This design was run with a modified .lib file in place of the original IHP SG13G2 PDK's. Gate delays, capacitances and power were changed (see the excerpt below), so these are not the results of the original IHP SG13G2. The PDK's .lef, .gds and wire RC files are unchanged.

**config.mk**
```make
export PLATFORM = ihp-sg13g2
export DESIGN_NAME = diffeq_mul_sched
export DESIGN_NICKNAME = d
export VERILOG_FILES = /design/src/rtl/diffeq_mul_sched.sv
export SDC_FILE = /design/constraint.sdc
export NUM_CORES = 1
export LEC_CHECK = 0
export BUFFER_PORTS_ARGS = -buffer_cell sg13g2_buf_2
export CAP_MARGIN = 20
export CORE_UTILIZATION = 47
export CTS_CLUSTER_DIAMETER = 120
export DETAILED_ROUTE_END_ITERATION = 10
export LIB_FILES = /design/modified/sg13g2_stdcell_typ_1p20V_25C.lib
export PLACE_DENSITY = 0.68
export SETUP_SLACK_MARGIN = 0.15
export SLEW_MARGIN = 20
export SYNTH_ARGS = -nofsm -noshare
export SYNTH_HDL_FRONTEND = slang
export SYNTH_SLANG_ARGS = --single-unit
export TNS_END_PERCENT = 20
```
**constraint.sdc**
```tcl
create_clock -name clk -period 7.01 [get_ports clk]
set_clock_uncertainty 0.05 [all_clocks]
set_input_delay 0 -clock clk [delete_from_list [all_inputs] [get_ports clk]]
set_output_delay 0 -clock clk [all_outputs]
set_load 0.005 [all_outputs]
```
**src/rtl/diffeq_mul_sched.sv**
```systemverilog
// rtl/diffeq_mul_sched.sv - diffeq loop scheduler sharing one external multiplier
// Optional iteration limit: define DIFFEQ_ITER_LIMIT_EN.
module diffeq_mul_sched #(
    parameter int WIDTH    = 16,
    parameter int FRAC     = 0,
    parameter int ITER_W   = 8,
    parameter int MAX_ITER = 200
) (
    input  logic                 clk,
    input  logic                 reset_n,
    input  logic                 start,
    input  logic [WIDTH-1:0]     x_in,
    input  logic [WIDTH-1:0]     dx_in,
    input  logic [WIDTH-1:0]     u_in,
    input  logic [WIDTH-1:0]     y_in,
    input  logic [WIDTH-1:0]     a_in,
    output logic                 mul_req,
    output logic [WIDTH-1:0]     mul_a,
    output logic [WIDTH-1:0]     mul_b,
    input  logic                 mul_ack,
    input  logic [2*WIDTH-1:0]   mul_p,
    output logic                 busy,
    output logic                 done,
    output logic [WIDTH-1:0]     x_out,
    output logic [WIDTH-1:0]     y_out,
    output logic [WIDTH-1:0]     u_out,
    output logic [ITER_W-1:0]    iter_count,
    output logic                 err
);

    typedef enum logic [2:0] {
        S_IDLE   = 3'd0,
        S_MUL0   = 3'd1,
        S_MUL1   = 3'd2,
        S_MUL2   = 3'd3,
        S_UPDATE = 3'd4,
        S_DONE   = 3'd5
    } state_t;

    state_t state, next_state;

    logic signed [WIDTH-1:0] x_r, dx_r, u_r, y_r, a_r;
    logic signed [WIDTH-1:0] p0, p1, p2;
    logic        [ITER_W-1:0] iter_r;

    logic signed [WIDTH-1:0] prod;
    logic signed [WIDTH-1:0] x_next, u_next, y_next;
    logic        [ITER_W-1:0] iter_next;
    logic                    loop_more;
    logic                    limit_hit;
    logic                    unused_mul_p;

    assign prod         = mul_p[FRAC+WIDTH-1:FRAC];
    assign unused_mul_p = ^mul_p;

    // 3*v is formed as (v<<1)+v; everything wraps modulo 2^WIDTH.
    assign x_next    = x_r + dx_r;
    assign y_next    = y_r + p0;
    assign u_next    = u_r - ((p1 <<< 1) + p1) - ((p2 <<< 1) + p2);
    assign iter_next = iter_r + 1'b1;
    assign loop_more = x_next < a_r;

`ifdef DIFFEQ_ITER_LIMIT_EN
    logic err_r;
    assign limit_hit = (iter_next == ITER_W'(MAX_ITER));
    assign err       = err_r;
`else
    localparam int unused_max_iter = MAX_ITER;
    assign limit_hit = 1'b0;
    assign err       = 1'b0;
`endif

    always_ff @(posedge clk or negedge reset_n) begin
        if (!reset_n)
            state <= S_IDLE;
        else
            state <= next_state;
    end

    always_comb begin
        next_state = state;
        mul_req    = 1'b0;
        mul_a      = '0;
        mul_b      = '0;
        busy       = 1'b1;
        done       = 1'b0;
        case (state)
            S_IDLE: begin
                busy = 1'b0;
                if (start)
                    next_state = ($signed(x_in) < $signed(a_in)) ? S_MUL0 : S_DONE;
            end
            S_MUL0: begin
                mul_req = 1'b1;
                mul_a   = u_r;
                mul_b   = dx_r;
                if (mul_ack) next_state = S_MUL1;
            end
            S_MUL1: begin
                mul_req = 1'b1;
                mul_a   = x_r;
                mul_b   = p0;
                if (mul_ack) next_state = S_MUL2;
            end
            S_MUL2: begin
                mul_req = 1'b1;
                mul_a   = y_r;
                mul_b   = dx_r;
                if (mul_ack) next_state = S_UPDATE;
            end
            S_UPDATE: begin
                next_state = (loop_more && !limit_hit) ? S_MUL0 : S_DONE;
            end
            S_DONE: begin
                done       = 1'b1;
                next_state = S_IDLE;
            end
            default: next_state = S_IDLE;
        endcase
    end

    always_ff @(posedge clk or negedge reset_n) begin
        if (!reset_n) begin
            x_r    <= '0;
            dx_r   <= '0;
            u_r    <= '0;
            y_r    <= '0;
            a_r    <= '0;
            p0     <= '0;
            p1     <= '0;
            p2     <= '0;
            iter_r <= '0;
`ifdef DIFFEQ_ITER_LIMIT_EN
            err_r  <= 1'b0;
`endif
        end else begin
            case (state)
                S_IDLE: begin
                    if (start) begin
                        x_r    <= x_in;
                        dx_r   <= dx_in;
                        u_r    <= u_in;
                        y_r    <= y_in;
                        a_r    <= a_in;
                        iter_r <= '0;
`ifdef DIFFEQ_ITER_LIMIT_EN
                        err_r  <= 1'b0;
`endif
                    end
                end
                S_MUL0: if (mul_ack) p0 <= prod;
                S_MUL1: if (mul_ack) p1 <= prod;
                S_MUL2: if (mul_ack) p2 <= prod;
                S_UPDATE: begin
                    x_r    <= x_next;
                    y_r    <= y_next;
                    u_r    <= u_next;
                    iter_r <= iter_next;
`ifdef DIFFEQ_ITER_LIMIT_EN
                    if (loop_more && limit_hit) err_r <= 1'b1;
`endif
                end
                default: ;
            endcase
        end
    end

    assign x_out      = x_r;
    assign y_out      = y_r;
    assign u_out      = u_r;
    assign iter_count = iter_r;

endmodule

```
**ihp-sg13g2_excerpts/config.mk**
```make
# Some lines of ihp-sg13g2/config.mk
# The design's config.mk overrides what is set with ?=.
export DONT_USE_CELLS += \
sg13g2_lgcp_1 \
sg13g2_sighold \
sg13g2_slgcp_1 \
sg13g2_dfrbp_2
export IO_PLACER_V ?= Metal2
export IO_PLACER_H ?= Metal3
export MIN_ROUTING_LAYER    ?= Metal2
export MAX_ROUTING_LAYER    ?= Metal5
```
**ihp-sg13g2_excerpts/tech.lef**
```lef
# Some lines of ihp-sg13g2/lef/sg13g2_tech.lef
LAYER Metal1
  TYPE ROUTING ;
  DIRECTION HORIZONTAL ;
  PITCH 0.42 ;
  WIDTH 0.16 ;
END Metal1
LAYER Metal2
  TYPE ROUTING ;
  DIRECTION VERTICAL ;
  PITCH 0.48 ;
  WIDTH 0.20 ;
END Metal2
LAYER Metal3
  TYPE ROUTING ;
  DIRECTION HORIZONTAL ;
  PITCH 0.42 ;
  WIDTH 0.20 ;
END Metal3
LAYER Metal4
  TYPE ROUTING ;
  DIRECTION VERTICAL ;
  PITCH 0.48 ;
  WIDTH 0.20 ;
END Metal4
LAYER Metal5
  TYPE ROUTING ;
  DIRECTION HORIZONTAL ;
  PITCH 0.42 ;
  WIDTH 0.20 ;
END Metal5
# Some lines of ihp-sg13g2/lef/sg13g2_stdcell.lef
SITE CoreSite
  CLASS CORE ;
  SIZE 0.48 BY 3.78 ;
END CoreSite
```
**ihp-sg13g2_excerpts/setRC.tcl**
```tcl
# Some lines of ihp-sg13g2/setRC.tcl
# Resistance in kohm and capacitance in pF, per um of wire. Final timing uses extracted values instead.
set_layer_rc -layer Metal2 -resistance 2.53519E-03 -capacitance 1.69121E-04
set_layer_rc -layer Metal3 -resistance 1.54329E-03 -capacitance 1.82832E-04
set_layer_rc -layer Metal4 -resistance 6.31424E-04 -capacitance 1.66454E-04
set_layer_rc -layer Metal5 -resistance 6.84051E-04 -capacitance 8.57431E-05
set_wire_rc -signal -resistance 2.07259E-03 -capacitance 1.73072E-04
set_wire_rc -clock -resistance 2.48603E-03 -capacitance 1.44812E-04
```
**ihp-sg13g2_excerpts/modified/cells.lib**
```liberty
/* modified .lib (not the original values) */
/* Excerpt of the modified library that the flow read. Cells: for some kinds of gate, the type with
   the most total area after synthesis (run 1). It also covers part of the worst setup path after
   layout (run 1). Some of that path's arcs have their delay table, with only the index points near
   the path's slews and loads. Of an arc's conditions, only those that set its delay on the path are
   kept. Further tables are examples, with their first few index points only. Other cells,
   attributes and tables are omitted. */
/* /design/modified/sg13g2_stdcell_typ_1p20V_25C.lib (modified) */
library (sg13g2_stdcell_typ_1p20V_25C) {
  delay_model : table_lookup;
  capacitive_load_unit (1,pf);
  leakage_power_unit : "1pW";
  time_unit : "1ns";
  voltage_unit : "1V";
  nom_voltage : 1.2;
  power_lut_template (POWER_7x7ds1) {
    variable_1 : input_transition_time;
    variable_2 : total_output_net_capacitance;
  }
  lu_table_template (TIMING_DELAY_7x7ds1) {
    variable_1 : input_net_transition;
    variable_2 : total_output_net_capacitance;
  }
  power_lut_template (passive_POWER_7x1ds1) {
    variable_1 : input_transition_time;
  }
  cell (sg13g2_a221oi_1) {
    area : 14.5152;
    pin (Y) {
      direction : "output";
      function : "!((A1*A2)+(B1*B2)+C1)";
      max_capacitance : 0.3;
      timing () {
        related_pin : "C1";
        timing_sense : negative_unate;
        timing_type : combinational;
        when : "(!A1 * !A2 * B1 * !B2)";
        cell_rise (TIMING_DELAY_7x7ds1) {
          index_1 ("0.0186, 0.0966, 0.174, 0.3294");
          index_2 ("0.001, 0.0234");
          values ( \
            "0.118021, 0.442097", \
            "0.173113, 0.504749", \
            "0.212026, 0.566959", \
            "0.266164, 0.686269" \
          );
        }
      }
    }
    pin (A1) {
      direction : "input";
      capacitance : 0.00376752;
    }
    pin (A2) {
      direction : "input";
      capacitance : 0.00381314;
    }
    pin (B1) {
      direction : "input";
      capacitance : 0.00371415;
    }
    pin (B2) {
      direction : "input";
      capacitance : 0.00383615;
    }
    pin (C1) {
      direction : "input";
      capacitance : 0.00362699;
    }
  }
  cell (sg13g2_a22oi_1) {
    area : 10.8486;
    cell_leakage_power : 149.974;
    pin (Y) {
      direction : "output";
      function : "!((A1*A2)+(B1*B2))";
      max_capacitance : 0.3;
    }
    pin (A1) {
      direction : "input";
      capacitance : 0.00394158;
    }
    pin (A2) {
      direction : "input";
      capacitance : 0.00393153;
    }
    pin (B1) {
      direction : "input";
      capacitance : 0.00385809;
    }
    pin (B2) {
      direction : "input";
      capacitance : 0.00382955;
    }
  }
  cell (sg13g2_and2_1) {
    area : 9.072;
    cell_leakage_power : 148.619;
    pin (X) {
      direction : "output";
      function : "(A*B)";
      max_capacitance : 0.3;
    }
    pin (A) {
      direction : "input";
      capacitance : 0.0033816;
    }
    pin (B) {
      direction : "input";
      capacitance : 0.00337304;
    }
  }
  cell (sg13g2_and3_1) {
    area : 12.7008;
    pin (X) {
      direction : "output";
      function : "(A*B*C)";
      max_capacitance : 0.3;
      timing () {
        related_pin : "A";
        timing_sense : positive_unate;
        timing_type : combinational;
        cell_fall (TIMING_DELAY_7x7ds1) {
          index_1 ("0.174, 0.3294");
          index_2 ("0.001, 0.0234, 0.039");
          values ( \
            "0.16305, 0.246679, 0.295652", \
            "0.205835, 0.295617, 0.344723" \
          );
        }
      }
    }
    pin (A) {
      direction : "input";
      capacitance : 0.00337251;
    }
    pin (B) {
      direction : "input";
      capacitance : 0.00334417;
    }
    pin (C) {
      direction : "input";
      capacitance : 0.0033549;
    }
  }
  cell (sg13g2_buf_1) {
    area : 7.2576;
    cell_leakage_power : 88.2536;
    pin (X) {
      direction : "output";
      function : "A";
      max_capacitance : 0.3;
      timing () {
        related_pin : "A";
        timing_sense : positive_unate;
        timing_type : combinational;
        cell_fall (TIMING_DELAY_7x7ds1) {
          index_1 ("0.0966, 0.174");
          index_2 ("0.0234, 0.039");
          values ( \
            "0.264373, 0.329378", \
            "0.304043, 0.369251" \
          );
        }
      }
    }
    pin (A) {
      direction : "input";
      capacitance : 0.00233129;
    }
  }
  cell (sg13g2_dfrbpq_1) {
    area : 48.9888;
    cell_leakage_power : 449.254;
    pin (Q) {
      direction : "output";
      function : "IQ";
      max_capacitance : 0.3;
      timing () {
        related_pin : "CLK";
        timing_sense : non_unate;
        timing_type : rising_edge;
        cell_fall (TIMING_DELAY_7x7ds1) {
          index_1 ("0.0186, 0.0966");
          index_2 ("0.001, 0.0234, 0.039, 0.0648");
          values ( \
            "0.277713, 0.376412, 0.438716, 0.541546", \
            "0.345409, 0.444335, 0.506885, 0.609662" \
          );
        }
      }
    }
    pin (CLK) {
      direction : "input";
      capacitance : 0.00412682;
      internal_power () {
        rise_power (passive_POWER_7x1ds1) {
          index_1 ("0.0186, 0.0966");
          values ( \
            "0.0154655, 0.0149247" \
          );
        }
      }
    }
    pin (D) {
      direction : "input";
      capacitance : 0.00211523;
    }
    pin (RESET_B) {
      direction : "input";
      capacitance : 0.00757912;
    }
    ff (IQ,IQN) {
      clear : "RESET_B'";
      clocked_on : "CLK";
      next_state : "D";
    }
  }
  cell (sg13g2_inv_1) {
    area : 5.4432;
    cell_leakage_power : 66.1534;
    pin (Y) {
      direction : "output";
      function : "!(A)";
      max_capacitance : 0.3;
      timing () {
        related_pin : "A";
        timing_sense : negative_unate;
        timing_type : combinational;
        cell_rise (TIMING_DELAY_7x7ds1) {
          index_1 ("0.0186, 0.0966, 0.174");
          index_2 ("0.001, 0.0234, 0.039");
          values ( \
            "0.0289962, 0.119705, 0.180673", \
            "0.0561651, 0.179604, 0.243002", \
            "0.0697376, 0.227052, 0.297844" \
          );
        }
      }
    }
    pin (A) {
      direction : "input";
      capacitance : 0.00372769;
    }
  }
  cell (sg13g2_mux2_1) {
    area : 18.144;
    cell_leakage_power : 253.729;
    pin (X) {
      direction : "output";
      function : "(!S*A0)+(S*A1)";
      max_capacitance : 0.3;
    }
    pin (A0) {
      direction : "input";
      capacitance : 0.00294738;
    }
    pin (A1) {
      direction : "input";
      capacitance : 0.00305769;
    }
    pin (S) {
      direction : "input";
      capacitance : 0.00535333;
    }
  }
  cell (sg13g2_mux2_2) {
    area : 19.9584;
    pin (X) {
      direction : "output";
      function : "(!S*A0)+(S*A1)";
      max_capacitance : 0.6;
      timing () {
        related_pin : "A1";
        timing_sense : positive_unate;
        timing_type : combinational;
        cell_fall (TIMING_DELAY_7x7ds1) {
          index_1 ("0.0186, 0.0966");
          index_2 ("0.001, 0.0468");
          values ( \
            "0.200236, 0.351593", \
            "0.257013, 0.408967" \
          );
        }
      }
    }
    pin (A0) {
      direction : "input";
      capacitance : 0.0029384;
    }
    pin (A1) {
      direction : "input";
      capacitance : 0.00304779;
    }
    pin (S) {
      direction : "input";
      capacitance : 0.00534471;
    }
  }
  cell (sg13g2_nand2_1) {
    area : 7.2576;
    cell_leakage_power : 72.3086;
    pin (Y) {
      direction : "output";
      function : "!(A*B)";
      max_capacitance : 0.3;
    }
    pin (A) {
      direction : "input";
      capacitance : 0.00288593;
    }
    pin (B) {
      direction : "input";
      capacitance : 0.00297812;
    }
  }
  cell (sg13g2_nand3_1) {
    area : 9.072;
    pin (Y) {
      direction : "output";
      function : "!(A*B*C)";
      max_capacitance : 0.3;
      timing () {
        related_pin : "A";
        timing_sense : negative_unate;
        timing_type : combinational;
        cell_fall (TIMING_DELAY_7x7ds1) {
          index_1 ("0.3294, 0.6408");
          index_2 ("0.001, 0.0234");
          values ( \
            "0.202233, 0.581957", \
            "0.263386, 0.751158" \
          );
        }
      }
    }
    pin (A) {
      direction : "input";
      capacitance : 0.00287977;
    }
    pin (B) {
      direction : "input";
      capacitance : 0.00300949;
    }
    pin (C) {
      direction : "input";
      capacitance : 0.00297917;
    }
  }
  cell (sg13g2_nor2_1) {
    area : 7.2576;
    cell_leakage_power : 60.5342;
    pin (Y) {
      direction : "output";
      function : "!(A+B)";
      max_capacitance : 0.3;
      timing () {
        related_pin : "A";
        timing_sense : negative_unate;
        timing_type : combinational;
        cell_rise (TIMING_DELAY_7x7ds1) {
          index_1 ("0.0186, 0.0966, 0.174");
          index_2 ("0.001, 0.0234");
          values ( \
            "0.0465622, 0.191938", \
            "0.0728278, 0.226484", \
            "0.0870995, 0.256628" \
          );
        }
      }
    }
    pin (A) {
      direction : "input";
      capacitance : 0.00416573;
    }
    pin (B) {
      direction : "input";
      capacitance : 0.00399911;
    }
  }
  cell (sg13g2_o21ai_1) {
    area : 9.072;
    cell_leakage_power : 81.0496;
    pin (Y) {
      direction : "output";
      function : "!((A1+A2)*B1)";
      max_capacitance : 0.3;
      timing () {
        related_pin : "B1";
        timing_sense : negative_unate;
        timing_type : combinational;
        when : "(!A1 * A2)";
        cell_fall (TIMING_DELAY_7x7ds1) {
          index_1 ("0.174, 0.3294, 0.6408");
          index_2 ("0.001, 0.0234");
          values ( \
            "0.0629801, 0.200645", \
            "0.0772433, 0.253213", \
            "0.0956394, 0.329034" \
          );
        }
      }
      internal_power () {
        related_pin : "B1";
        rise_power (POWER_7x7ds1) {
          index_1 ("0.0186, 0.0966");
          index_2 ("0.001, 0.0234, 0.039");
          values ( \
            "0.00289992, 0.00377931, 0.00376626", \
            "0.0026373, 0.00337515, 0.00344188" \
          );
        }
      }
    }
    pin (A1) {
      direction : "input";
      capacitance : 0.00360756;
    }
    pin (A2) {
      direction : "input";
      capacitance : 0.00357444;
    }
    pin (B1) {
      direction : "input";
      capacitance : 0.0034343;
    }
  }
  cell (sg13g2_or2_1) {
    area : 9.072;
    cell_leakage_power : 86.1713;
    pin (X) {
      direction : "output";
      function : "(A+B)";
      max_capacitance : 0.3;
    }
    pin (A) {
      direction : "input";
      capacitance : 0.00362906;
    }
    pin (B) {
      direction : "input";
      capacitance : 0.00337677;
    }
  }
  cell (sg13g2_or3_1) {
    area : 12.7008;
    pin (X) {
      direction : "output";
      function : "(A+B+C)";
      max_capacitance : 0.3;
      timing () {
        related_pin : "B";
        timing_sense : positive_unate;
        timing_type : combinational;
        cell_rise (TIMING_DELAY_7x7ds1) {
          index_1 ("0.0966, 0.174, 0.3294");
          index_2 ("0.001, 0.0234");
          values ( \
            "0.104879, 0.174908", \
            "0.131587, 0.202948", \
            "0.170411, 0.244199" \
          );
        }
      }
    }
    pin (A) {
      direction : "input";
      capacitance : 0.00381352;
    }
    pin (B) {
      direction : "input";
      capacitance : 0.00371562;
    }
    pin (C) {
      direction : "input";
      capacitance : 0.00353253;
    }
  }
  cell (sg13g2_tielo) {
    area : 7.2576;
    cell_leakage_power : 48.0138;
    pin (L_LO) {
      direction : "output";
      function : "0";
    }
  }
  cell (sg13g2_xnor2_1) {
    area : 14.5152;
    cell_leakage_power : 229.825;
    pin (Y) {
      direction : "output";
      function : "!(A^B)";
      max_capacitance : 0.3;
      timing () {
        related_pin : "A";
        timing_sense : non_unate;
        timing_type : combinational;
        cell_rise (TIMING_DELAY_7x7ds1) {
          index_1 ("0.0186, 0.0966, 0.174");
          index_2 ("0.001, 0.0234");
          values ( \
            "0.0935613, 0.320634", \
            "0.140933, 0.375963", \
            "0.170361, 0.423751" \
          );
        }
      }
      internal_power () {
        related_pin : "B";
        rise_power (POWER_7x7ds1) {
          index_1 ("0.0186, 0.0966, 0.174");
          index_2 ("0.001, 0.0234, 0.039");
          values ( \
            "0.0108183, 0.0107734, 0.0105279", \
            "0.0103598, 0.0105742, 0.0105221", \
            "0.0103673, 0.0105931, 0.0105183" \
          );
        }
      }
    }
    pin (A) {
      direction : "input";
      capacitance : 0.00708346;
    }
    pin (B) {
      direction : "input";
      capacitance : 0.00641127;
    }
  }
}
```
# results with the modified .lib
# Word level (Yosys, flattened, before mapping)
# Cells that the tools add are included.
# totals
out_inout_bits	92
inputBits	116
word_cells	58
reg_bits	139
# op_classes
addsub	7
eq_ne	9
muxes	20
magnitude_cmp	2
reduce_logical	10
# ops
cell	count
$pmux 16 s2	4
$add 16x16->16	4
$mux 16	3
$pmux 16 s3	1
$lt 16x16->1	2
$sub 16x16->16	2
$mux 3	6
$pmux 8 s2	1
$pmux 3 s5	1
$reduce_and 2->1	5
$add 8x1->8 const B	1
$mux 8	1
$ne 2x2->1 const B	4
$eq 3x2->1 const B	2
$eq 3x3->1 const B	2
$reduce_and 4->1	1
$eq 3x1->1 const B	1
$logic_not 3->1	1
$mux 1	3
$reduce_or 3->1	1
$reduce_bool 2->1	1
$reduce_or 2->1	1

# Depth between registers and ports, before layout
# Gate-level depths: netlist (run 1).
# depth
ltp_word	4
ltp_mapped	18
ltp_nobuf	15

# Least setup slack after synthesis (run 1)
# Ideal clock, no wire load.
# synth_timing
path_type	register to register
from	register p2[1]
to	register u_r[14] (netlist: u_out[14])
arrival_time_ns	4.820
required_ns	6.739
setup_ns	0.221
path_buffers	2
period_less_slack_ns	5.091
path_slack_ns	1.919
path_stages_with_launch	18
cell_sequence	dfrbpq_1 -> buf_16 -> xnor2_1 -> a21oi_2 -> a221oi_1 -> nand3_1 -> a221oi_1 -> nand2_2 -> and3_1 -> o21ai_1 -> buf_2 -> o21ai_1 -> a221oi_1 -> a21oi_2 -> a21o_1 -> mux2_2 -> and4_1 -> or3_1
# synth_between
elab_chain_len	3
# synth_lines
element	line	rtl
from (decl)	43	logic signed [WIDTH-1:0] p0, p1, p2;
from (signal assigned)	153	S_MUL2: if (mul_ack) p2 <= prod;
$add 16x16->16	59	assign u_next = u_r - ((p1 <<< 1) + p1) - ((p2 <<< 1) + p2);
$sub 16x16->16	59	
$pmux 16 s2	137	case (state)
to (signal assigned)	142	u_r <= u_in;
to (signal assigned)	157	u_r <= u_next;
to (decl)	42	logic signed [WIDTH-1:0] x_r, dx_r, u_r, y_r, a_r;
# No other way between the ends.
# A chain may end at the register's enable or synchronous reset.

# Final worst setup path (run 1)
# layout_timing
from	register p2[0]
to	register u_r[14] (netlist: u_out[14])
# The elaborated chain is that of the path after synthesis.

# Use of the excerpt's cells after synthesis (run 1)
# synth_cell_usage
lib_cell	count	area_um2
dfrbpq_1	139	6809.4
o21ai_1	168	1524.1
xnor2_1	94	1364.4
mux2_1	74	1342.7
nor2_1	133	965.3
a22oi_1	85	922.1
buf_1	124	899.9
nand2_1	110	798.3
a221oi_1	48	696.7
inv_1	105	571.5
nand3_1	28	254.0
and2_1	25	226.8
or2_1	24	217.7
and3_1	11	139.7
or3_1	3	38.1
mux2_2	1	20.0
tielo	1	7.3
types not in the excerpt (17)	319	3431.0
total	1492	20229.2

# Slew, load and delay along the final worst setup path (run 1)
# With extracted wires. A load is pins plus wire; the timer also models wire resistance, so a delay can differ from the table's value at that load.
# layout_launch
path_type	register to register
launch_clk_at_ns	0.7981
# layout_arcs
lib_cell	pins	edge_in_out	input_wire_delay_ns	input_transition_ns	load_pF	cell_delay_ns
dfrbpq_1	CLK to Q	rise to fall	0.0000	0.0550	0.0274	0.4238
buf_1	A to X	fall to fall	0.0003	0.1611	0.0261	0.3085
a21oi_1	A2 to Y	fall to rise	0.0002	0.1636	0.0092	0.2932
a21oi_2	A2 to Y	rise to fall	0.0001	0.2600	0.0043	0.2138
a221oi_1	C1 to Y	fall to rise	0.0000	0.1569	0.0119	0.3737
nand3_1	A to Y	rise to fall	0.0001	0.4466	0.0134	0.4589
a221oi_1	B1 to Y	fall to rise	0.0001	0.3745	0.0276	0.8788
nand2_2	B to Y	rise to fall	0.0006	0.7959	0.0105	0.3146
and3_1	A to X	fall to fall	0.0001	0.2339	0.0136	0.2279
o21ai_1	A1 to Y	fall to rise	0.0002	0.0785	0.0294	0.2922
o21ai_1	B1 to Y	rise to fall	0.0008	0.3199	0.0082	0.1319
a221oi_1	B1 to Y	fall to rise	0.0000	0.1050	0.0102	0.4038
a21oi_2	A2 to Y	rise to fall	0.0001	0.4000	0.0340	0.4553
a21o_1	A1 to X	fall to fall	0.0004	0.3180	0.0038	0.3451
mux2_2	A1 to X	fall to fall	0.0000	0.0678	0.0110	0.2693
a21oi_1	A2 to Y	fall to rise	0.0001	0.0817	0.0051	0.1990
or3_1	B to X	rise to rise	0.0000	0.1810	0.0024	0.1378
# layout_capture
arrival_time_ns	6.5288
required_ns	7.5514
path_slack_ns	1.0226

# results with the modified .lib
==> metrics.md, run 1 <==
| Metric | Value |
|---|---|
| CP Class | flip-flop to flip-flop |
| Critical Path Start | p2[0] |
| CTS max path bufs | 3 |
| Nets | 1925 |
| Root Buffer | buf_8 |
| Synth warn | 1 |
| # Taps | 0 |
| Worst-Margin Slew | 0.796 ns |
| Cell area after synthesis | 20200 µm² |
| Initial antenna violation count | 0 |
| Library cells used by synthesis | 34 |
| Slowest-stage cell, CP | a221oi_1 |
| Fin. Hold Viols | 0 |
| Final core occ | 59.1% |
| Largest net degree at the start of global routing | 17 |
| Most common cell in the synthesized netlist | o21ai_1 |
| H-tree depth | 5 |
| Die area | 58800 µm² |
| Max-Cap Viols | 0 |
| Setup TNS Final | 0 ns |
| Total number of vias | 11500 |
| Fraction of layout instances using a drive strength above 1 | 14.0% |
| DRT iter0 DRCs | 733 |
| Port buffer count | 190 |
| CTS sink cnt | 139 |
| Cts bufs inserted | 49 |
| Hold Crit Class | input pin to flip-flop |
| Failing checks | max-fanout violations |
| Crit path time final | 5.99 ns |
| Final Cycle Share | 85.4% |
| WP data arrival | 6.53 ns |
| Post-synth top flop | dfrbpq_1 |
| Vias/cell | 6.33 |
| RSZ-0062 raised after global routing | false |
| DRC errors left | 0 |
| Die Wd | 242 µm |
| Die Y | 242 µm |
| Clk Latency, worst-skew pair | 0.81 ns |
| Routed Antenna Nets | 0 |
| CP endpoint kind | flip-flop |
| Crit path max fanout | 6 |
| Floorplan Core Area | 42200 µm² |
| Initial core utilization | 47.9% |
| Final max-slew violation count | 0 |
| Reg-to-reg startpoint | p2[0] |
| Startpoint Class | flip-flop |
| Syn_nets | 1608 |
| Synth-to-layout area growth | 23.4% |
| Crit-path max cell delay | 0.88 ns |
| Area contributors post-synth | dfrbpq_1 (34%), o21ai_1 (7.5%), xnor2_1 (6.7%) |
| Row cnt | 54 |
| Total global routing track utilization | 11.4% |
| Area share of the largest cell type after synthesis | 33.7% |
| Max Fclk | 167 MHz |
| Outcome | complete, but fails checks |
| TritonRoute pass-1 iters | 4 |
| Number of global-route vias before repair | 11200 |
| Crit-path cells | buf_1 > a21oi_1 > a21oi_2 > a221oi_1 > nand3_1 > a221oi_1 > nand2_2 > and3_1 > o21ai_1 > o21ai_1 > a221oi_1 > a21oi_2 > a21o_1 > mux2_2 > a21oi_1 > or3_1 |
| CTS tree | built |
| Total grt overflow | 0 |
| Diode count | 0 |
| IO Count | 208 |
| Post-Syn Instances | 1492 |
| Post_cts resized | 0 |
| Final setup fails | 0 |
| Cell mode on critical path | a221oi_1 |
| Worst Hold Launch | dx_in[2] |
| WL final | 51500 µm |
| Worst slew margin | 68.3% |
| Clk pin slew, worst setup/hold paths | 0.06 ns |
| Synth Register Bits | 139 |
| Avg Inst Size Synth | 13.6 µm² |
| Commonest cells post-synth | o21ai_1 (168), dfrbpq_1 (139), nor2_1 (133), buf_1 (124), nand2_1 (110) |
| First-pass GRT wire length | 78300 µm |
| Routed length per instance | 28.3 µm |
| Post-DP HPWL | 40200 µm |
| Number of max-fanout violations in the final report | 1 |
| Worst EP required | 7.55 ns |
| Synth area leader | dfrbpq_1 |
| Seq/Total Area, Yosys | 33.7% |
| Final GP Congestion | 0.491 |
[state kept, by name (all words and copies together), names as in the netlist]
register	count
a_r	16
dx_r	16
iter_count	8
p0	16
p1	16
p2	16
state	3
u_out	16
x_out	16
y_out	16
[layer usage]
metal / vias up / share of wire (%) / wire length [µm] / track usage, %
Metal5: - / 0.0019 / 1 / 0
Metal4: 2 / 4.9 / 2510 / 0.789
Metal3: 366 / 45 / 23000 / 18.3
Metal2: 5273 / 50 / 26000 / 27.7
Metal1: 5862 / - / - / -
[metrics by stage]
step	setup WS, ns	hold slack (ns)	cell area [µm²]	instances
final	1.02	0.223	25000	1818
after global routing	0.539	0.175	25000	1818
after CTS	1.12	0.173	25000	1818
after detailed placement	1.19	0.304	21600	1655
after global placement	1.30	0.297	21600	1655
after floorplan	1.92	0.112	20200	1492
[logic make-up (layout without fill, tap and decap cells)]
kind of cell / count (synthesis) / in the layout / synth area share (%)
DFF: 139 / 139 / 33.7
other: 1 / 1 / 0.0359
and+or+nand+nor: 478 / 478 / 20.0
buffers and inverters: 245 / 571 / 8.53
AOI/OAI and AO/OA: 425 / 425 / 21.8
xor gates and xnor gates: 129 / 129 / 9.26
muxes: 75 / 75 / 6.74
[worst paths after layout]
kind                            endpoint  slack [ns]  depth (start not counted)
max                            u_out[14]        1.02                         16
min reg2reg                iter_count[5]        0.52                          1
min                              dx_r[2]        0.22                          3
min in group asynchronous      x_out[13]        0.54                          2
max reg2reg                    u_out[14]        1.02                         16
max in group asynchronous         a_r[9]        4.21                          5
[critical path: cells and delay by family, from the launching register on]
| family | cells | cell delay (ns) |
|---|---|---|
| buf+inv | 1 | 0.31 |
| compound gates | 10 | 3.58 |
| simple gates | 4 | 1.14 |
| mux | 1 | 0.27 |
| flops | 1 | 0.42 |
[timing repair]
item / 4_1_cts / 5_1_grt
hold endpoints to repair: 134 / 0
setup buffers: 0 / 0
hold buffers: 103 / 0
[placed cells by master, fill, tap and decap left out]
master,n
nor2b_1,26
a22oi_1,85
inv_1,105
or3_1,3
o21ai_1,168
buf_1,113
nor3_1,40
and4_1,3
buf_16,16
nor4_1,6
xnor2_1,94
nand3_1,28
a21oi_2,2
nand3b_1,11
nand4_1,10
buf_2,190
nor2_1,133
tielo,1
a21oi_1,85
or2_1,24
a21o_1,37
mux2_1,74
dlygate4sd3_1,103
nand2_2,1
or4_1,1
dfrbpq_1,139
mux2_2,1
nand2_1,110
buf_8,33
nand2b_1,46
buf_4,11
a221oi_1,48
and3_1,11
xor2_1,35
and2_1,25
[cell type report]
type / instances / area [µm²]
Clock buffer: 60 / 1660
Fill cell: 2312 / 17300
Inverter: 105 / 572
Multi-Input combinational cell: 1107 / 11700
Sequential cell: 139 / 6810
Tie cell: 1 / 7.26
Timing Repair Buffer: 406 / 4230
Power of run 1 is left out: the tool's default activity adds up to more than one toggle a clock period on the data nets, which glitch-free logic cannot reach.
==> run 2: changes to the inputs <==
--- a/config.mk
+++ b/config.mk
@@ -7,11 +7,11 @@
 export LEC_CHECK = 0
 export BUFFER_PORTS_ARGS = -buffer_cell sg13g2_buf_2
 export CAP_MARGIN = 20
-export CORE_UTILIZATION = 47
+export CORE_UTILIZATION = 25
 export CTS_CLUSTER_DIAMETER = 120
 export DETAILED_ROUTE_END_ITERATION = 10
 export LIB_FILES = /design/modified/sg13g2_stdcell_typ_1p20V_25C.lib
-export PLACE_DENSITY = 0.68
+export PLACE_DENSITY_LB_ADDON = 0.1
 export SETUP_SLACK_MARGIN = 0.15
 export SLEW_MARGIN = 20
 export SYNTH_ARGS = -nofsm -noshare
# results with the modified .lib
==> run 2 against run 1 <==
Compared with the run above: the run still ends with max-fanout violations unresolved; worst hold slack worse by 0.18 ns; register-to-register slack worse by 0.09 ns; non-clock buffer count fell by 1; critical path depth shrank 1; critical endpoint is now state[2]; highest routed layer unchanged.
==> metrics.md, run 2 (synthesis results as in run 1) <==
| Metric | Value |
|---|---|
| Outcome | complete, but fails checks |
| Failing checks | max-fanout violations |
| Total global routing track utilization | 7.81% |
| CP Class | flip-flop to flip-flop |
| H-tree depth | 5 |
| Largest net degree at the start of global routing | 17 |
| Worst-Margin Slew | 0.971 ns |
| IO Count | 208 |
| DRT iter0 DRCs | 555 |
| Max Fclk | 165 MHz |
| Port buffer count | 190 |
| Number of global-route vias before repair | 11600 |
| # Taps | 0 |
| Cts bufs inserted | 49 |
| Vias/cell | 6.17 |
| Clk pin slew, worst setup/hold paths | 0.05 ns |
| First-pass GRT wire length | 89400 µm |
| Clk Latency, worst-skew pair | 0.64 ns |
| CP endpoint kind | flip-flop |
| RSZ-0062 raised after global routing | false |
| Routed length per instance | 33.8 µm |
| Metal2 GRT Util | 17.9% |
| Total grt overflow | 0 |
| WP data arrival | 6.30 ns |
| WL final | 61400 µm |
| Grt Metal3 use | 13.6% |
| Metal2 WL | 30400 µm |
| Number of max-fanout violations in the final report | 1 |
| Routed Antenna Nets | 0 |
| CTS tree | built |
| DRC errors left | 0 |
| Busiest grt layer | Metal2 |
| Post_cts resized | 0 |
| Nets | 1924 |
| Worst EP required | 7.24 ns |
| Die Y | 319 µm |
| Synth-to-layout area growth | 26.7% |
| Die area | 102000 µm² |
| Floorplan Core Area | 79500 µm² |
| Row cnt | 74 |
| Root Buffer | buf_16 |
| Commonest non-fill, non-tap cell in the layout | buf_2 |
| Fin. Hold Viols | 0 |
| Diode count | 0 |
| Post-DP HPWL | 49700 µm |
| Metal4 wire len | 1350 µm |
| Die Wd | 319 µm |
| Crit path time final | 6.08 ns |
| Total number of vias | 11200 |
| DR WL Metal3 | 29700 µm |
| R2R Setup Slk | 0.93 ns |
| Fraction of layout instances using a drive strength above 1 | 14.1% |
| Final GP Congestion | 0.487 |
| Most frequent cells in the layout | buf_2 (193), o21ai_1 (168), dfrbpq_1 (139) |
| Hold Crit Class | input pin to flip-flop |
| Max-Cap Viols | 0 |
| Final setup fails | 0 |
| TritonRoute pass-1 iters | 4 |
| Final max-slew violation count | 0 |
| CTS max path bufs | 3 |
| CTS sink cnt | 139 |
| Grt Metal4 use | 0.0542% |
| Initial core utilization | 25.5% |
| Crit path max fanout | 8 |
| Setup TNS Final | 0 ns |
| Startpoint Class | flip-flop |
| Final Cycle Share | 86.7% |
| Worst slew margin | 61.3% |
| Initial antenna violation count | 0 |
==> run 2: cell types whose count changed in the layout (fill, tap and decap cells not counted) <==
cell           delta
buf_8            -33
buf_2             +3
dlygate4sd3_1     -6
buf_1             +2
buf_16           +33
==> run 2: cell type report <==
type	count	area (µm²)
fillers	5337	53900
flip-flops and latches	139	6810
inverters	105	572
tie cells	1	7.26
clock buffers	60	2380
repair buffers	405	4170
multi-input cells	1107	11700
==> run 2: through the flow <==
step                cells  utilization (%)  hold slack, ns  worst slack (ns)  area, µm²
floorplan            1492                -           0.112              1.92      20200
global placement     1660             27.3           0.308              1.08      21700
detailed placement   1660             27.3           0.306              1.02      21700
CTS                  1817             32.2         0.00119             0.971      25600
global route         1817             32.2          0.0238             0.351      25600
finish               1817             32.2          0.0396             0.935      25600
==> run 2: path summary, 6_finish.rpt <==
check | from | end | cells after the start
hold reg to reg | iter_count[0] | iter_count[0] | 1
max in group asynchronous | reset_n | dx_r[15] | 6
min in group asynchronous | reset_n | p2[10] | 2
setup reg to reg | x_out[1] | state[2] | 15
hold / removal | u_in[6] | u_out[6] | 4
setup / recovery | x_out[1] | state[2] | 15
==> run 2: layer usage <==
layer	vias up	share of wire (%)
Metal2	5155	49
Metal5	-	0.0049
Metal4	2	2.2
Metal1	5873	-
Metal3	175	48
==> run 2: timing repair <==
item	in CTS	in global routing
hold buffers	97	0
endpoints found under the hold margin	131	0
setup buffers	0	0
setup endpoints to repair	0	0
==> run 2: critical path, stage by stage (launching register included) <==
cell and delay, ns:
dfrbpq_1 0.53, nand3_1 0.36, a221oi_1 0.74, o21ai_1 0.40
a21oi_1 0.54, o21ai_1 0.31, a221oi_1 0.69, a22oi_1 0.38
a21oi_1 0.33, a221oi_1 0.30, nor4_1 0.23, o21ai_1 0.14
nand2_1 0.14, nand3_1 0.20, nand4_1 0.19, a221oi_1 0.19
Power of run 2 is left out for the same reason.
==> run 3: changes to the inputs <==
--- a/config.mk
+++ b/config.mk
@@ -11,9 +11,7 @@
 export CTS_CLUSTER_DIAMETER = 120
 export DETAILED_ROUTE_END_ITERATION = 10
 export LIB_FILES = /design/modified/sg13g2_stdcell_typ_1p20V_25C.lib
-export PLACE_DENSITY_LB_ADDON = 0.1
 export SETUP_SLACK_MARGIN = 0.15
-export SLEW_MARGIN = 20
 export SYNTH_ARGS = -nofsm -noshare
 export SYNTH_HDL_FRONTEND = slang
 export SYNTH_SLANG_ARGS = --single-unit
# results with the modified .lib
==> run 3 against run 2 <==
Compared with the run above: the run still ends with max-fanout violations unresolved; non-clock buffer count down 7; fmax up 0.14%; wire length down 3.3%; sequential share of layout area up 0.096 points; critical path type unchanged.
==> metrics.md, run 3 (synthesis results as in run 1) <==
| Metric | Value |
|---|---|
| Routed length per instance | 32.8 µm |
| Routed Antenna Nets | 0 |
| Die Y | 319 µm |
| DRC errors left | 0 |
| Initial antenna violation count | 0 |
| Worst-Margin Slew | 0.826 ns |
| Max-Cap Viols | 0 |
| Hold Crit Class | input pin to flip-flop |
| Startpoint Class | flip-flop |
| Worst slew margin | 67.1% |
| Reg2Reg Depth | 15 |
| Hold Path Depth | 4 |
| Synth-to-layout area growth | 26.2% |
| Vias/cell | 6.54 |
| Die Wd | 319 µm |
| Reg-to-reg startpoint | x_out[0] |
| Failing checks | max-fanout violations |
| Largest net degree at the start of global routing | 17 |
| Clk pin slew, worst setup/hold paths | 0.04 ns |
| Diode count | 0 |
| R2R Setup Slk | 0.94 ns |
| Root Buffer | buf_16 |
| Max Fclk | 165 MHz |
| Final Cycle Share | 86.5% |
| Most frequent cells in the layout | buf_2 (190), o21ai_1 (168), dfrbpq_1 (139) |
| Final GP Congestion | 0.562 |
| RSZ-0062 raised after global routing | false |
| Crit path time final | 6.07 ns |
| Setup TNS Final | 0 ns |
| Floorplan Core Area | 79500 µm² |
| First-pass GRT wire length | 86600 µm |
| CTS sink cnt | 139 |
| H-tree depth | 5 |
| Total global routing track utilization | 7.43% |
| Hold Path Sink | u_out[11] |
| Fin. Hold Viols | 0 |
| Row cnt | 74 |
| Final max-slew violation count | 0 |
| Fraction of layout instances using a drive strength above 1 | 14.0% |
| Post-CTS setup buffers | 0 |
| Nets | 1917 |
| IO Count | 208 |
| Clk Latency, worst-skew pair | 0.62 ns |
| Die area | 102000 µm² |
| Total number of vias | 11800 |
| Capturing point of the worst reg2reg path | state[2] |
| CTS tree | built |
| Crit path max fanout | 8 |
| CP Class | flip-flop to flip-flop |
| Worst EP required | 7.26 ns |
| DRT iter0 DRCs | 907 |
| CTS max path bufs | 3 |
| TritonRoute pass-1 iters | 5 |
| Port buffer count | 190 |
| Commonest non-fill, non-tap cell in the layout | buf_2 |
| WP data arrival | 6.31 ns |
| DP Area | 21600 µm² |
| CP endpoint kind | flip-flop |
| Total grt overflow | 0 |
| Final setup fails | 0 |
| Cts bufs inserted | 49 |
| Initial core utilization | 25.5% |
| Number of global-route vias before repair | 11600 |
| Outcome | complete, but fails checks |
| WL final | 59400 µm |
| Worst Hold Launch | u_in[11] |
| Post-DP HPWL | 47600 µm |
| # Taps | 0 |
| Number of max-fanout violations in the final report | 1 |
| Design area | 25500 µm² |
[run 3: cell count changes in the layout (fill, tap and decap cells not counted), sizes merged]
cell         previous run  this run
buf                   368       365
dlygate4sd3            97        93
[run 3: worst max-delay path by stage]
| stage | slack, ns | start | endpoint |
|---|---|---|---|
| after floorplan | 1.92 | p2[1] | u_out[14] |
| after global placement | 1.20 | dx_r[0] | state[2] |
| after detailed placement | 1.15 | dx_r[0] | state[2] |
| after CTS | 1.10 | x_out[1] | state[2] |
| after global routing | 0.39 | x_out[0] | state[2] |
| final | 0.94 | x_out[0] | state[2] |
[run 3: through the flow]
step | instances | hold slack (ns) | worst slack [ns] | utilization [%]
6_report | 1810 | 0.00701 | 0.943 | 32.1
5_1_grt | 1810 | 0.0718 | 0.393 | 32.1
3_3_place_gp | 1657 | 0.316 | 1.20 | 27.2
3_5_place_dp | 1657 | 0.311 | 1.15 | 27.2
2_1_floorplan | 1492 | 0.112 | 1.92 | -
4_1_cts | 1810 | 0.00190 | 1.10 | 32.1
[run 3: final cells by class]
class / instances / area, µm²
tie cells: 1 / 7.26
repair buffers: 398 / 4080
flip-flops and latches: 139 / 6810
clock buffers: 60 / 2380
inverters: 105 / 572
fillers: 5232 / 53900
multi-input cells: 1107 / 11700
[run 3: routing by layer]
layer	global-route usage (%)	vias to the layer above	routed length, µm
Metal2	17.4	5571	28900
Metal1	-	5851	-
Metal3	12.3	394	27500
Metal4	0.475	14	2960
Metal5	0	-	84
[run 3: critical path, stage by stage (launching register included)]
cell and delay, ns:
dfrbpq_1 0.50, nand3_1 0.34, a221oi_1 0.68, o21ai_1 0.38, a21oi_1 0.55, o21ai_1 0.31, a221oi_1 0.75, a22oi_1 0.39
a21oi_1 0.38, a221oi_1 0.31, nor4_1 0.24, o21ai_1 0.14, nand2_1 0.14, nand3_1 0.20, nand4_1 0.18, a221oi_1 0.18
[run 3: what timing repair did]
| item | CTS | global route |
|---|---|---|
| hold endpoints to repair | 125 | 0 |
| resized for setup | 0 | 0 |
| hold buffers | 93 | 0 |
Power of run 3 is left out for the same reason.
